$ cat src/rtl/dma_desc_fetcher.sv
// Descriptor-chain fetcher: reads 5-word descriptors over AXI AR/R and feeds them
// field by field to the DMA register block, then waits for EOT and follows the chain.
module dma_desc_fetcher #(
    parameter int ADDR_W = 32,
    parameter int DATA_W = 32,
    parameter int LEN_W  = 4
) (
    input  logic              clk,
    input  logic              rst,
    input  logic              start,
    input  logic [ADDR_W-1:0] desc_base,
    output logic [ADDR_W-1:0] ARADDR,
    output logic [LEN_W-1:0]  ARLEN,
    output logic [2:0]        ARSIZE,
    output logic [1:0]        ARBURST,
    output logic              ARVALID,
    input  logic              ARREADY,
    input  logic [DATA_W-1:0] RDATA,
    input  logic [1:0]        RRESP,
    input  logic              RLAST,
    input  logic              RVALID,
    output logic              RREADY,
    output logic [DATA_W-1:0] DESC_input,
    output logic [3:0]        sel,
    output logic              isTransferring,
    input  logic              EOT,
    output logic              busy,
    output logic              chain_done,
    output logic              desc_err
);

    typedef enum logic [2:0] {IDLE, AR, RD, XFER, ERR} state_t;

    state_t            state;
    logic [2:0]        beat;
    logic [DATA_W-1:0] dma_len;
    logic [ADDR_W-1:0] next_desc;
    logic              eoc;

    logic              rbeat;
    logic              last_beat;
    logic              beat_bad;
    logic              do_chain;
    logic              chain_eoc;

    assign ARLEN   = LEN_W'(4);
    assign ARSIZE  = 3'b010;
    assign ARBURST = 2'b01;
    assign busy    = (state != IDLE);

    // A beat is bad on a non-OKAY response or when RLAST disagrees with beat 4.
    always_comb begin
        rbeat     = RVALID && RREADY;
        last_beat = (beat == 3'd4);
        beat_bad  = (RRESP != 2'b00) || (RLAST != last_beat);
        do_chain  = 1'b0;
        chain_eoc = eoc;
        if (state == RD && rbeat && last_beat && !beat_bad && dma_len == '0) begin
            do_chain  = 1'b1;
            chain_eoc = RDATA[0];
        end else if (state == XFER && isTransferring && EOT) begin
            do_chain  = 1'b1;
        end
    end

    always_ff @(posedge clk or negedge rst) begin
        if (!rst) begin
            state          <= IDLE;
            beat           <= 3'd0;
            dma_len        <= '0;
            next_desc      <= '0;
            eoc            <= 1'b0;
            ARADDR         <= '0;
            ARVALID        <= 1'b0;
            RREADY         <= 1'b0;
            DESC_input     <= '0;
            sel            <= 4'd0;
            isTransferring <= 1'b0;
            chain_done     <= 1'b0;
            desc_err       <= 1'b0;
        end else begin
            sel        <= 4'd0;
            chain_done <= 1'b0;
            case (state)
                IDLE: begin
                    if (start) begin
                        ARADDR   <= desc_base;
                        ARVALID  <= 1'b1;
                        desc_err <= 1'b0;
                        state    <= AR;
                    end
                end
                AR: begin
                    if (ARREADY) begin
                        ARVALID <= 1'b0;
                        RREADY  <= 1'b1;
                        beat    <= 3'd0;
                        state   <= RD;
                    end
                end
                RD: begin
                    if (rbeat) begin
                        if (beat_bad) begin
                            desc_err <= 1'b1;
                            if (RLAST) begin
                                RREADY <= 1'b0;
                                state  <= IDLE;
                            end else begin
                                state  <= ERR;
                            end
                        end else begin
                            sel        <= {1'b0, beat} + 4'd1;
                            DESC_input <= RDATA;
                            beat       <= beat + 3'd1;
                            case (beat)
                                3'd2:    dma_len   <= RDATA;
                                3'd3:    next_desc <= ADDR_W'(RDATA);
                                3'd4:    eoc       <= RDATA[0];
                                default: ;
                            endcase
                            // Zero-length descriptors skip XFER; do_chain handles them below.
                            if (last_beat) begin
                                RREADY <= 1'b0;
                                if (dma_len != '0)
                                    state <= XFER;
                            end
                        end
                    end
                end
                XFER: begin
                    // First XFER cycle carries the sel=5 write, so the transfer starts one cycle later.
                    if (!isTransferring)
                        isTransferring <= 1'b1;
                    else if (EOT)
                        isTransferring <= 1'b0;
                end
                ERR: begin
                    if (rbeat && RLAST) begin
                        RREADY <= 1'b0;
                        state  <= IDLE;
                    end
                end
                default: state <= IDLE;
            endcase

            if (do_chain) begin
                if (chain_eoc) begin
                    chain_done <= 1'b1;
                    state      <= IDLE;
                end else if (next_desc[1:0] != 2'b00) begin
                    desc_err   <= 1'b1;
                    state      <= IDLE;
                end else begin
                    ARADDR     <= next_desc;
                    ARVALID    <= 1'b1;
                    state      <= AR;
                end
            end
        end
    end

endmodule

$ cat config.mk
export PLATFORM = ihp-sg13g2
export DESIGN_NAME = dma_desc_fetcher
export DESIGN_NICKNAME = d
export VERILOG_FILES = /design/src/rtl/dma_desc_fetcher.sv
export SDC_FILE = /design/constraint.sdc
export NUM_CORES = 1
export LEC_CHECK = 0
export ABC_AREA = 1
export ABC_CLOCK_PERIOD_IN_PS = 1500
export BUFFER_PORTS_ARGS = -buffer_cell sg13g2_buf_1
export CORE_ASPECT_RATIO = 0.8
export CORE_MARGIN = 25
export CORE_UTILIZATION = 55
export DETAILED_ROUTE_END_ITERATION = 6
export PLACE_DENSITY = 0.85
export RECOVER_POWER = 25
export SLEW_MARGIN = 25
export SYNTH_ARGS = -nofsm -noshare
export SYNTH_HDL_FRONTEND = slang
export SYNTH_SLANG_ARGS = --single-unit
$ cat constraint.sdc
create_clock -name clk -period 1.5 [get_ports clk]
set_input_delay 0.3 -clock clk [delete_from_list [all_inputs] [get_ports clk]]
set_output_delay 0.3 -clock clk [all_outputs]
set_load 0.01 [all_outputs]
# Word-level counts from Yosys, hierarchy flattened
# Index checks and enable logic that the tools add are counted.
[word_totals]
word_cells = 113
in_bits = 73
ff_bits = 144
output_inout_bits = 83
[classes]
n_reduce_logical = 25
n_bitwise = 1
addsub = 2
n_mux = 51
n_eq_ne = 21
[ops]
columns = ["op", "n"]
rows = [
  ["$mux 32", 5],
  ["$mux 3", 12],
  ["$logic_not 32->1", 1],
  ["$reduce_bool 32->1", 1],
  ["$mux 1", 26],
  ["$ne 3x3->1 const B", 6],
  ["$reduce_and 4->1", 4],
  ["$pmux 3 s5", 1],
  ["$eq 3x2->1 const B", 4],
  ["$mux 4", 3],
  ["$ne 2x2->1 const B", 5],
  ["$logic_and 1x1->1", 8],
  ["$reduce_and 7->1", 1],
  ["$eq 3x3->1 const B", 2],
  ["$pmux 3 s2", 1],
  ["$reduce_and 6->1", 1],
  ["$reduce_bool 2->1", 3],
  ["$reduce_bool 3->1", 2],
  ["$add 3x1->4 const B", 1],
  ["$ne 4x3->1 const B", 1],
  ["$ne 4x4->1 const B", 1],
  ["$pmux 1 s2", 2],
  ["$add 3x1->3 const B", 1],
  ["$eq 3x1->1 const B", 1],
  ["other kinds (7)", 7],
]

# Depth between registers and ports, before layout
# Gate-level depths: netlist of run 1.
[depth]
depth_word = 9
mapped_depth = 15
mapped_depth_nobuf = 13

# Worst setup path after synthesis of run 1
# Ideal clock, no wire load.
[synth_timing]
kind = "register to register"
start = "register beat[0]"
end = "register ARADDR[13]"
n_path_buf = 3
required_ps = 1381
slack_ps = 119
setup_ps = 119
period_less_slack_ps = 1381
stages_incl_launch_ff = 14
arrival_ps = 1262
path_cell_list = "dfrbpq_1 > nor2_2 > nand2_1 > nand2_1 > nand3_1 > buf_2 > nor3_2 > nand3_1 > a21oi_2 > nand2_1 > buf_2 > buf_2 > nand3_1 > nand2_1"
[synth_via]
elab_chain_cells = 9
word_cells_on_any_way = 11
cone_classes = "eq/ne (2); mux (4); reduce/logical (5)"
[synth_lines]
columns = ["item", "line", "text"]
rows = [
  ["start, declared", "35", "logic [2:0] beat;"],
  ["start signal, assigned", "114", "beat <= beat + 3'd1;"],
  ["$eq 3x3->1 *", "54", "last_beat = (beat == 3'd4);"],
  ["$ne 1x1->1", "55", "beat_bad = (RRESP != 2'b00) || (RLAST != last_beat);"],
  ["$logic_or 1x1->1", "55", ""],
  ["$logic_not 1->1", "58", "if (state == RD && rbeat && last_beat && !beat_bad && dma_len == '0) begin"],
  ["$logic_and 1x1->1 * (2 in a row)", "58", ""],
  ["$mux 1", "58", ""],
  ["$mux 32", "147", "if (chain_eoc) begin"],
  ["$mux 32 *", "146", "if (do_chain) begin"],
  ["end signal, assigned", "87", "ARADDR <= desc_base;"],
  ["end signal, assigned", "154", "ARADDR <= next_desc;"],
  ["end, declared", "12", "output logic [ADDR_W-1:0] ARADDR,"],
]
# Mark *: on every way between the ends. The rest lies on a longest branch, timed or not.
# A chain may end at the register's enable or synchronous reset.

# Worst setup path in the final report of run 1
[layout_timing]
start = "register dma_len[9]"
end = "register ARADDR[5]"
[layout_via]
elab_chain_cells = 5
word_cells_on_any_way = 6
cone_classes = "mux (4); reduce/logical (2)"
[layout_lines]
columns = ["item", "line", "text"]
rows = [
  ["start, declared", "36", "logic [DATA_W-1:0] dma_len;"],
  ["start signal, assigned", "70", "dma_len <= '0;"],
  ["start signal, assigned", "116", "3'd2: dma_len <= RDATA;"],
  ["$logic_not 32->1 *", "58", ""],
  ["$logic_and 1x1->1 *", "58", ""],
  ["$mux 1", "58", ""],
  ["$mux 32", "147", ""],
  ["$mux 32 *", "146", ""],
]
# Marks and branches as above.

==> results.md, run 1 <==
Run status:
- The run finished, with violations left.
- The checks that failed: max-fanout violations, negative setup slack.

Detailed routing:
- The mean number of vias per cell is 6.57.
- The first-pass iteration count of the detailed router is 4.
- The post-detailed-route wirelength per cell is 34.9 µm.
- Wires add up to 38200 µm.
- The antenna violation net count after detailed routing is 0.
- The remaining routing DRC violations is 0.
- Summing over every cut layer, the via total after detailed routing is 7196.
- The first routing iteration left 644 violations.

Placement:
- The HPWL reported at the end of detailed placement is 20800 µm.
- In this run the cell area measured after placement is 13900 µm².
- The number of port buffers is around 150.
- The final estimated routing congestion in global placement is 0.574.

Power:
- The part of the power in combinational logic is 0.217.
- Summed over all nets, the switching power comes to 3.94 mW.
- The internal power of the cells totals 11.1 mW.
- Power spread over the standard cell area amounts to 848 nW/µm².
- The total power is 15.0 mW.
- The relative contribution of sequential cells to total power is 0.468.
- The proportion of power drawn by the clock network is 0.315.
- The worst-case IR drop observed on VDD is 11200 µV.
- Summed over all cells, the static leakage comes to 421 nW.
- The switching part of the total power is 0.263.

CTS:
- Clock latency on the worst-skew pair, taken at its later pin, is 0.38 ns.
- The TritonCTS clock tree is built.
- After clock tree synthesis, the flow added hold-fix buffers numbering 0.
- No sink is reached through more buffers than the 3 on the longest clock path.
- The clock tree synthesis step divided the H-tree into 5 levels.
- The root buffer selected by CTS is buf_8.
- The number of buffers created by CTS is 49.
- The clock drives 144 sinks.
- Clock-pin slew was measured on the worst setup and hold paths at roughly 0.03 ns.

Logic synthesis:
- After synthesis, the mean cell area works out to approximately 15 µm².
- By area the synthesized netlist is led by dfrbpq_1, nand2_1, o21ai_1.
- The area share of the leading cell type in the synthesized netlist is 0.593.
- By count the netlist is led by nand2_1, dfrbpq_1, inv_1.
- In the synthesized netlist the dominant register cell turns out to be dfrbpq_1.
- The netlist area before placement is 11900 µm².
- The netlist uses 26 different library cells.
- The most area-hungry cell type in the Yosys netlist is dfrbpq_1.
- The post-synthesis sequential element count is 144.
- The most frequently used cell type in the post-synthesis netlist is nand2_1.
- Of the synthesized area, sequential elements account for 0.593.
- The number of instances in the synthesized netlist is 768.
- For this run, the number of Yosys warnings is 1.

Setup path:
- Traced cell by cell, the critical path runs through nor2_1, nand2_1, nor2_2, nand3_1, nor2_2, inv_2, buf_1, nor3_2, nor2_2, nand2_2, buf_8, buf_8, nand3_1, nand2_2.
- Setup slack on the worst reg-to-reg path comes out at -0.21 ns.
- The setup path with the least slack is of type flip-flop to flip-flop.
- Counting stages on the worst path, the most repeated cell is nor2_2.
- The worst endpoint required time is 1.74 ns.
- STA classifies the critical path startpoint as a flip-flop.
- Along the worst path, the maximum fanout reaches 8.
- The stage delay of the slowest cell on the critical path is 0.19 ns.
- The number of buffers and inverters on the critical path is 4.
- The element type at the critical path end is a flip-flop.
- STA puts the critical path data arrival time at 1.96 ns.
- On the critical path the largest part of the delay comes from simple AND/OR/NAND/NOR gates.
- The master of the slowest instance on the critical path is dfrbpq_1.

Timing:
- The number of pins exceeding their max-slew limit in the final report is 0.
- The setup slack after layout is -0.215 ns.
- The final number of hold-violating endpoints is 0.
- For the pin with the worst max-slew slack, the measured transition is 0.260 ns.
- Setup repair after global routing could not meet its margin everywhere.
- The clock period minus final worst setup slack is 1.71 ns.
- The post-route clock skew is 0.0143 ns.
- Setup violations remaining at the end of the flow were counted as 80.
- The worst max-slew margin expressed relative to the limit is 0.896.
- Of the available clock period, the critical path in the final layout requires 1.14.
- The number of max-fanout violations in the final report came to 1.
- For this run, the top clock speed supported by timing is approximately 600 MHz.

Floorplanning:
- The chip width is roughly 210 µm.
- The floorplan die area is 38900 µm².
- For this design the top-level I/O count stands at 156.
- The number of placement rows is 34.
- Measured along the y axis, the die boundary spans around 180 µm.
- In this run the standard cell core region covers 21000 µm².
- Tap insertion was completed with 0 tapcells.
- The starting density of the core is 0.566.

Final layout:
- The repair_antennas step left the layout with diodes totalling 0.
- Of the cells placed in the final design, the portion with a size suffix greater than 1 is 0.246.
- Compared with the post-synthesis result, the final layout area differs by 48.6%.
- The post-route standard cell area excluding fillers is 17700 µm².
- In the final design database the tool counted 1154 nets.

Global route:
- The aggregate global routing overflow is 0.
- The aggregate global-route resource usage is 0.101.
- The first global-routing pass estimated 44800 µm of wire.
- The via count of the first global-routing pass was ~6400.
- The initial antenna violation count is 0.
- The pin count of the biggest net entering global routing is 17.

Run:
- Across the run, the number of max-cap violations was 0.

Min path:
- The path category of the worst min-delay check is input port to flip-flop.
registers in the layout (all words and copies together), names as in the netlist:
signal	cells
next_desc	32
state	3
desc_err	1
isTransferring	1
ARADDR	32
DESC_input	32
chain_done	1
sel	4
ARVALID	1
beat	3
dma_len	32
eoc	1
RREADY	1
cell usage in the layout (no fill, tap or decap), types with 2 or more instances in the layout:
cell type	Yosys	layout
and2_1	2	2
tielo	1	6
nand2_2	0	100
buf_16	0	47
nor2_2	2	9
buf_8	0	72
nor2b_1	4	2
buf_2	14	20
a22oi_1	2	2
nand3_1	72	72
buf_4	3	3
nor3_2	2	4
a21oi_2	1	4
tiehi	1	3
a21oi_1	38	35
o21ai_1	74	74
buf_1	35	214
dfrbpq_1	144	142
dfrbpq_2	0	2
inv_2	1	4
nor3_1	6	4
nor2_1	58	51
nor2b_2	0	2
nand2_1	220	120
inv_1	82	94
path summary, 6_finish.rpt:
path,startpoint,depth (start not counted),end
hold reg to reg,next_desc[6],2,next_desc[6]
max in group asynchronous,rst,3,beat[0]
hold / removal,desc_base[0],3,ARADDR[0]
setup / recovery,dma_len[9],14,ARADDR[5]
setup reg to reg,dma_len[9],14,ARADDR[5]
min in group asynchronous,rst,1,next_desc[4]
layer usage:
| metal | wire (µm) | vias up | global-route usage | part of all wire |
|---|---|---|---|---|
| Metal4 | 4160 | 4 | 0.00301 | 0.11 |
| Metal5 | 17 | - | 0 | 0.00045 |
| Metal1 | - | 3189 | - | - |
| Metal3 | 15800 | 533 | 0.161 | 0.41 |
| Metal2 | 18200 | 3470 | 0.248 | 0.48 |
per-stage QoR:
stage | utilization | setup TNS, ns | setup WS [ns] | hold WS, ns | instances
6_report | 0.840 | -7.04 | -0.215 | 0.125 | 1095
3_3_place_gp | 0.661 | -1.50 | -0.0655 | 0.274 | 1005
3_5_place_dp | 0.661 | -4.54 | -0.131 | 0.281 | 1005
2_1_floorplan | - | 0 | 0.119 | 0.266 | 775
4_1_cts | 0.763 | -0.510 | -0.0297 | 0.0960 | 1079
5_1_grt | 0.840 | -16.71 | -0.341 | 0.0997 | 1095
kinds of logic (layout without fill, tap and decap cells):
| logic type | after synthesis | after routing | share of synthesized area |
|---|---|---|---|
| DFF | 144 | 144 | 0.593 |
| AOI/OAI and AO/OA | 116 | 116 | 0.0895 |
| buffers and inverters | 135 | 455 | 0.0738 |
| and+or+nand+nor | 371 | 371 | 0.243 |
| other | 2 | 9 | 0.00122 |
cell type report:
cell class / count / area (µm²)
clock buffers: 49 / 1500
multi-input cells: 487 / 4390
fillers: 577 / 3360
repair buffers: 307 / 4100
flip-flops and latches: 144 / 7060
clock inverters: 16 / 87.1
tie cells: 9 / 65.3
inverters: 83 / 472
power by group through the flow:
stage | sequential [mW] | clock (mW) | combinational [mW]
CTS | 6.96 | 4.61 | 2.78
global route | 7.09 | 4.92 | 3.54
detailed placement | 6.99 | 0 | 2.50
global placement | 6.97 | 0 | 2.44
finish | 7.02 | 4.72 | 3.26
floorplan | 7.12 | 0 | 1.16
what timing repair did:
action / CTS / global route
endpoints found under the setup margin: 52 / 122
pin swaps: 18 / 39
setup buffers: 9 / 16
resized for setup: 88 / 193
endpoints found under the hold margin: 0 / 0
worst register-to-register path, stage by stage, from the launching register on:
cell and delay [ns]:
dfrbpq_1 0.19, nor2_1 0.07, nand2_1 0.09, nor2_2 0.10, nand3_1 0.15, nor2_2 0.15
inv_2 0.06, buf_1 0.09, nor3_2 0.10, nor2_2 0.09, nand2_2 0.09, buf_8 0.11
buf_8 0.08, nand3_1 0.15, nand2_2 0.08
No activity file was read; power rests on OpenSTA's default activity.
==> inputs of run 2 (changes only) <==
Settings changed: CELL_PAD_IN_SITES_DETAIL_PLACEMENT from default to 0, CELL_PAD_IN_SITES_GLOBAL_PLACEMENT from default to 1, CORE_UTILIZATION 55 to 43.
==> run 2 against run 1 <==
Net effect:
- the flow still finishes with violations (max-fanout violations, negative setup slack)
- die area grew 20%
- routed wire length shrank 28%
- register-to-register slack gained 0.11 ns
- first-iteration DRC count shrank 60%
==> results.md, run 2 (synthesis gave the netlist of run 1 again) <==
Timing:
- The setup slack after layout was -0.107 ns (was -0.215 ns).
- The highest clock rate is 622 MHz (was 583 MHz).
- The final count of negative-setup-slack endpoints is 35 (was 80).
- The number of max-fanout violations in the final report is 1 (unchanged).
- The final number of hold-violating endpoints came to 0 (unchanged).
- The worst max-slew margin expressed relative to the limit is 0.898 (was 0.896).
- The number of pins exceeding their max-slew limit in the final report is 0 (unchanged).
- The transition at the pin with the smallest max-transition slack was 0.256 ns (was 0.260 ns).
- RSZ-0062 raised after global routing: yes (unchanged).
- The fraction of the cycle the final worst path needs is 1.07 (was 1.14).
- The clock period minus final worst setup slack is 1.61 ns (was 1.71 ns).
- The post-route clock skew was 0.00671 ns (was 0.0143 ns).
- The worst hold slack across all endpoints is 0.104 ns (was 0.125 ns).
- The total negative setup slack is -2.62 ns (was -7.04 ns).

Floorplanning:
- The floorplan die area is 46900 µm² (was 38900 µm²).
- The number of placement rows came to 38 (was 34).
- The inserted tap cell count is 0 (unchanged).
- The starting density of the core is 0.447 (was 0.566).
- The die height is 199 µm (was 182 µm).
- The I/O pin total was 156 (unchanged).
- The placeable core area was 26600 µm² (was 21000 µm²).
- The chip width is 236 µm (was 214 µm).

Detailed routing:
- The post-detailed-route wirelength per cell is 25.1 µm (was 34.9 µm).
- The mean number of vias per cell is 5.34 (was 6.57).
- The top layer used by detailed routing is Metal4 (was Metal5).
- The initial detailed-routing violation count is 256 (was 644).
- The Metal4 wire length is 426 µm (was 4160 µm).
- The wire length reported by the detailed router was 27600 µm (was 38200 µm).
- The routed length on Metal3 was 13800 µm (was 15800 µm).
- The first-pass iteration count of the detailed router came to 4 (unchanged).
- The wire length on Metal2 is 13300 µm (was 18200 µm).
- The remaining routing DRC violations is 0 (unchanged).
- The antenna violation net count after detailed routing is 0 (unchanged).
- The total via count in the routed design is 5867 (was 7196).

Setup path:
- The critical path data arrival time was 1.86 ns (was 1.96 ns).
- The type of origin of the critical path was a flip-flop (unchanged).
- The worst endpoint required time is 1.75 ns (was 1.74 ns).
- The worst setup path category is flip-flop to flip-flop (unchanged).
- The peak fanout along the critical path is 6 (was 8).
- The element type at the critical path end is a flip-flop (unchanged).

Power:
- The internal cell power is 11.0 mW (was 11.1 mW).
- The switching power total came to 3.44 mW (was 3.94 mW).
- The part of the power in combinational logic is 0.202 (was 0.217).
- The proportion of power drawn by the clock network is 0.318 (was 0.315).
- The relative contribution of sequential cells to total power is 0.480 (was 0.468).
- The power density relative to cell area came to 880 nW/µm² (was 848 nW/µm²).
- The worst ir drop on vdd is 39300 µV (was 11200 µV).
- The leakage power of the design is 757 nW (was 421 nW).
- The switching part of the total power is 0.238 (was 0.263).
- The total power came to 14.5 mW (was 15.0 mW).

Global route:
- The initial antenna violation count is 0 (unchanged).
- The aggregate global-route resource usage was 0.0771 (was 0.101).
- The first-pass GRT wire length is 40700 µm (was 44800 µm).
- The pin count of the biggest net entering global routing came to 17 (unchanged).
- The via count of the first global-routing pass is 6210 (was 6360).
- The aggregate global routing overflow is 0 (unchanged).

CTS:
- The number of H-tree levels is 5 (unchanged).
- The CTS clock-pin slew for the worst setup and hold paths is 0.03 ns (about the same).
- The TritonCTS clock tree is built (unchanged).
- The hold buffer count at CTS came to 0 (unchanged).
- The root buffer selected by CTS is buf_8 (unchanged).
- The number of sinks driven by the clock tree came to 144 (unchanged).
- The clock latency on the worst-skew pair is 0.37 ns (was 0.38 ns).
- The clock tree buffer depth is 3 (unchanged).
- The number of buffers created by CTS is 49 (unchanged).

Final layout:
- The number of filler instances in the final layout is 1365 (was 577).
- The leading cell type in the layout, fill and taps excluded is buf_1 (unchanged).
- The final-stage net count was 1158 (was 1154).
- The fraction of layout cells with a size suffix above 1 was 0.202 (was 0.246).
- The area growth from synthesis to final layout is 38.4% (was 48.6%).
- The sequential cell area was 7060 µm² (unchanged).
- Commonest cells after routing, fill and taps aside: buf_1, nand2_1, dfrbpq_1, inv_1, o21ai_1 (was buf_1, dfrbpq_1, nand2_1, nand2_2, inv_1).
- The antenna diode count came to 0 (unchanged).
- The area occupied by multi-input gates was 4290 µm² (was 4390 µm²).
- The final design utilization is 0.619 (was 0.840).

Run:
- The number of maximum-capacitance constraint violations was 0 (unchanged).

Placement:
- The HPWL reported at the end of detailed placement is 21100 µm (was 20800 µm).
- The final estimated routing congestion in global placement came to 0.558 (was 0.574).
- The number of port buffers was 146 (unchanged).

Run status:
- Violations in the final reports: max-fanout violations, negative setup slack (unchanged).
- Run status: finished with violations (unchanged).

Min path:
- The path category of the worst min-delay check is input port to flip-flop (unchanged).
## run 2: path summary, 6_finish.rpt
kind | startpoint | to | slack, ns | cells past startpoint
min reg2reg | next_desc[5] | next_desc[5] | 0.29 | 2
max | beat[1] | ARADDR[20] | -0.11 | 13
min | desc_base[1] | ARADDR[1] | 0.10 | 3
max reg2reg | beat[1] | ARADDR[20] | -0.11 | 13
max in group asynchronous | rst | next_desc[20] | 0.52 | 4
min in group asynchronous | rst | DESC_input[28] | 0.26 | 1
## run 2: timing repair
action | 4_1_cts | 5_1_grt
pin swaps | 3 | 30
endpoints found under the hold margin | 0 | 0
gates resized for setup | 11 | 136
endpoints found under the setup margin | 37 | 101
setup buffers | 7 | 13
## run 2: critical path, stage by stage (launching register included)
cell and delay [ns]:
dfrbpq_1 0.18, nor2_2 0.08, nand2_2 0.06, nand2_1 0.05
nand3_1 0.12, nor3_2 0.17, nand3_1 0.18, a21oi_2 0.14
buf_2 0.11, buf_8 0.07, buf_1 0.08, nand3_1 0.14
nand2_2 0.06, nand2_1 0.04
## run 2: stage by stage
stage | instance area [µm²] | std cells | worst slack, ns
floorplan | 11900 | 775 | 0.119
global placement | 14100 | 1015 | -0.0957
detailed placement | 14100 | 1015 | -0.149
CTS | 15700 | 1087 | 0.00683
global route | 16500 | 1099 | -0.219
finish | 16500 | 1099 | -0.107
## run 2: cell type report
cell class | instances | area share
multi-input combinational | 487 | 0.260
timing repair buffer | 311 | 0.183
clock buffer | 49 | 0.0913
tie | 9 | 0.00397
inverter | 83 | 0.0281
clock inverter | 16 | 0.00529
sequential | 144 | 0.429
## run 2: metal layers
layer / vias to the layer above / track usage
Metal4: 0 / 0.000187
Metal2: 2599 / 0.165
Metal5: - / 0
Metal1: 3193 / -
Metal3: 75 / 0.144
## run 2: power by group through the flow
stage	Sequential [mW]	Clock (mW)	Combinational, mW
after floorplan	7.12	0	1.16
after global placement	6.97	0	2.49
after detailed placement	6.98	0	2.54
after CTS	6.95	4.62	2.66
after global routing	7.03	4.83	3.28
final	6.95	4.61	2.93
==> inputs of run 3 (changes only) <==
Settings changed: REMOVE_ABC_BUFFERS from default to 1.
==> run 3 against run 2 <==
Net effect:
- the flow still finishes with violations (max-fanout violations, negative setup slack)
- critical path depth unchanged
- worst hold slack better by 0.014 ns
- clock power barely moved
- cell count shrank 1.1%
- first-iteration DRC count rose by 1.2%
- critical endpoint is now state[0]
==> results.md, run 3 (synthesis gave the netlist of run 1 again) <==
CTS:
- The clock latency on the worst-skew pair is 0.36 ns (was 0.37 ns).
- The clock tree buffer depth is 3 (unchanged).
- The number of H-tree levels is 5 (unchanged).
- The TritonCTS clock tree is built (unchanged).
- The root buffer selected by CTS is buf_8 (unchanged).
- The number of sinks driven by the clock tree is 144 (unchanged).
- The number of buffers created by CTS is 49 (unchanged).
- The CTS clock-pin slew for the worst setup and hold paths is 0.03 ns (about the same).

Global route:
- The aggregate global routing overflow is 0 (unchanged).
- The aggregate global-route resource usage is 0.0786 (was 0.0771).
- The via count of the first global-routing pass came to 6175 (was 6210).
- The first-pass GRT wire length came to 41900 µm (was 40700 µm).
- The pin count of the biggest net entering global routing is 17 (unchanged).
- The initial antenna violation count is 0 (unchanged).

Setup path:
- The stage delay of the slowest cell on the critical path came to 0.18 ns (about the same).
- The critical path data arrival time is 1.77 ns (was 1.86 ns).
- The cell type with the highest occurrence count on the critical path is nand2_2 (was nand3_1).
- Critical Path, Cell by Cell: nor2_1, nand2_2, nor2_2, nand3_1, nor2_2, nand3_1, a21oi_2, nand2_2, buf_8, buf_8, nand2_1, nand2_2, nand2_1 (was nor2_2, nand2_2, nand2_1, nand3_1, nor3_2, nand3_1, a21oi_2, buf_2, buf_8, buf_1, nand3_1, nand2_2, nand2_1).
- The peak fanout along the critical path is 7 (was 6).
- The worst setup path category is flip-flop to flip-flop (unchanged).
- The element type at the critical path end is a flip-flop (unchanged).
- The type of origin of the critical path was a flip-flop (unchanged).
- The startpoint of the most critical register-to-register path was dma_len[15] (was beat[1]).
- The worst endpoint required time was 1.74 ns (was 1.75 ns).
- The depth of the most critical reg-to-reg path is 13 (unchanged).
- The master of the slowest instance on the critical path is dfrbpq_1 (unchanged).
- The worst flop-to-flop path endpoint is state[0] (was ARADDR[20]).
- The reg2reg setup slack is -0.02 ns (was -0.11 ns).

Power:
- The power density relative to cell area is 840 nW/µm² (was 880 nW/µm²).
- The internal cell power was 11.0 mW (about the same).
- The proportion of power drawn by the clock network is 0.319 (was 0.318).
- The switching power total is 3.40 mW (was 3.44 mW).
- The switching part of the total power was 0.236 (was 0.238).
- The worst ir drop on vdd is 30100 µV (was 39300 µV).
- The part of the power in combinational logic is 0.197 (was 0.202).
- The relative contribution of sequential cells to total power came to 0.484 (was 0.480).
- The leakage power of the design came to 737 nW (was 757 nW).

Final layout:
- The fraction of layout cells with a size suffix above 1 is 0.199 (was 0.202).
- The number of filler instances in the final layout was 1309 (was 1365).
- Commonest cells after routing, fill and taps aside: buf_1, nand2_1, dfrbpq_1, inv_1 (was buf_1, nand2_1, dfrbpq_1, inv_1, o21ai_1).
- The final non-filler cell total came to 1087 (was 1099).
- The leading cell type in the layout, fill and taps excluded is buf_1 (unchanged).
- The area occupied by multi-input gates is 4260 µm² (was 4290 µm²).
- The area growth from synthesis to final layout was 43.9% (was 38.4%).
- The post-route standard cell area excluding fillers is 17100 µm² (was 16500 µm²).
- The sequential cell area is 7060 µm² (unchanged).
- The final-stage net count is 1146 (was 1158).
- The antenna diode count is 0 (unchanged).

Min path:
- The startpoint of the lowest-slack hold path is desc_base[1] (unchanged).
- The path category of the worst min-delay check was input port to flip-flop (unchanged).
- The cell depth of the worst min-delay path is 3 (unchanged).
- The worst min-delay path endpoint is ARADDR[1] (unchanged).

Timing:
- The worst max-slew margin expressed relative to the limit was 0.907 (was 0.898).
- The post-route clock skew was 0.00514 ns (was 0.00671 ns).
- The fraction of the cycle the final worst path needs was 1.01 (was 1.07).
- RSZ-0062 raised after global routing: yes (unchanged).
- The clock period minus final worst setup slack is 1.52 ns (was 1.61 ns).
- The setup slack after layout is -0.0203 ns (was -0.107 ns).
- The number of pins exceeding their max-slew limit in the final report is 0 (unchanged).
- The number of max-fanout violations in the final report is 1 (unchanged).
- The final count of negative-setup-slack endpoints is 7 (was 35).
- The highest clock rate came to 658 MHz (was 622 MHz).
- The transition at the pin with the smallest max-transition slack is 0.233 ns (was 0.256 ns).
- The final number of hold-violating endpoints came to 0 (unchanged).

Placement:
- The final estimated routing congestion in global placement came to 0.557 (was 0.558).
- The post-detailed-placement cell area is 14000 µm² (was 14100 µm²).
- The HPWL reported at the end of detailed placement is 21200 µm (was 21100 µm).
- The number of port buffers is 146 (unchanged).
- The number of placed instances with taps included came to 1001 (was 1015).

Detailed routing:
- The initial detailed-routing violation count is 259 (was 256).
- The mean number of vias per cell is 5.36 (was 5.34).
- The first-pass iteration count of the detailed router came to 4 (unchanged).
- The post-detailed-route wirelength per cell is 26.2 µm (was 25.1 µm).
- The remaining routing DRC violations is 0 (unchanged).
- The antenna violation net count after detailed routing is 0 (unchanged).
- The wire length reported by the detailed router was 28500 µm (was 27600 µm).
- The total via count in the routed design is 5826 (was 5867).

Run status:
- Violations in the final reports: max-fanout violations, negative setup slack (unchanged).
- Run status: finished with violations (unchanged).

Floorplanning:
- The inserted tap cell count is 0 (unchanged).
- The number of placement rows is 38 (unchanged).
- The die height is 199 µm (unchanged).
- The chip width is 236 µm (unchanged).
- The floorplan die area was 46900 µm² (unchanged).
- The I/O pin total is 156 (unchanged).
- The starting density of the core came to 0.447 (unchanged).
- The placeable core area was 26600 µm² (unchanged).

Run:
- The number of maximum-capacitance constraint violations is 0 (unchanged).
## run 3: power by group through the flow
stage	registers (mW)	clock network, mW	logic (mW)
floorplan	7.12	0	1.12
global placement	6.96	0	2.54
detailed placement	6.98	0	2.57
CTS	6.95	4.62	2.66
global route	7.03	4.83	3.20
finish	6.95	4.59	2.83
## run 3: final cells by class
type | count | share of cell area
Sequential cell | 144 | 0.412
Multi-Input combinational cell | 487 | 0.249
Timing Repair Buffer | 299 | 0.215
Clock buffer | 49 | 0.0879
Inverter | 83 | 0.0270
Clock inverter | 16 | 0.00509
Tie cell | 9 | 0.00382
## run 3: what timing repair did
item | in CTS | in global routing
cloned | 0 | 0
resized for setup | 25 | 148
hold buffers | 0 | 0
pin swaps | 6 | 24
setup buffers | 8 | 13
setup endpoints to repair | 74 | 117
## run 3: worst max path at each step
| stage | from | endpoint | slack (ns) | cells past startpoint |
|---|---|---|---|---|
| floorplan | beat[0] | next_desc[0] | -2.71 | 7 |
| global placement | RRESP[0] | dma_len[16] | -0.09 | 12 |
| detailed placement | RLAST | ARADDR[18] | -0.13 | 12 |
| CTS | beat[1] | ARADDR[18] | -0.006 | 13 |
| global route | beat[1] | state[0] | -0.14 | 13 |
| finish | dma_len[15] | state[0] | -0.02 | 13 |
## run 3: stage by stage
stage          total power [mW]  hold slack [ns]  TNS [ns]   util  worst slack [ns]
3_5_place_dp               9.55            0.279     -6.97  0.528            -0.135
5_1_grt                    15.1           0.0973     -7.13  0.643            -0.141
6_report                   14.4            0.118   -0.0684  0.643           -0.0203
3_3_place_gp               9.50            0.276     -2.33  0.528           -0.0850
4_1_cts                    14.2           0.0928   -0.0246  0.596          -0.00579
2_1_floorplan              8.24            0.266   -242.85      -             -2.71
## run 3: worst max-delay path: cells and delay by family (launching register included)
family | cells | cell delay, ns
simple gates | 10 | 0.85
buf+inv | 2 | 0.23
flops | 1 | 0.18
compound gates | 1 | 0.14
## run 3: metal layers
layer	up-vias	track usage	wire length [µm]
Metal1	3167	-	-
Metal2	2598	0.182	14900
Metal3	61	0.136	13300
Metal4	0	0.000187	366
Metal5	-	0	0
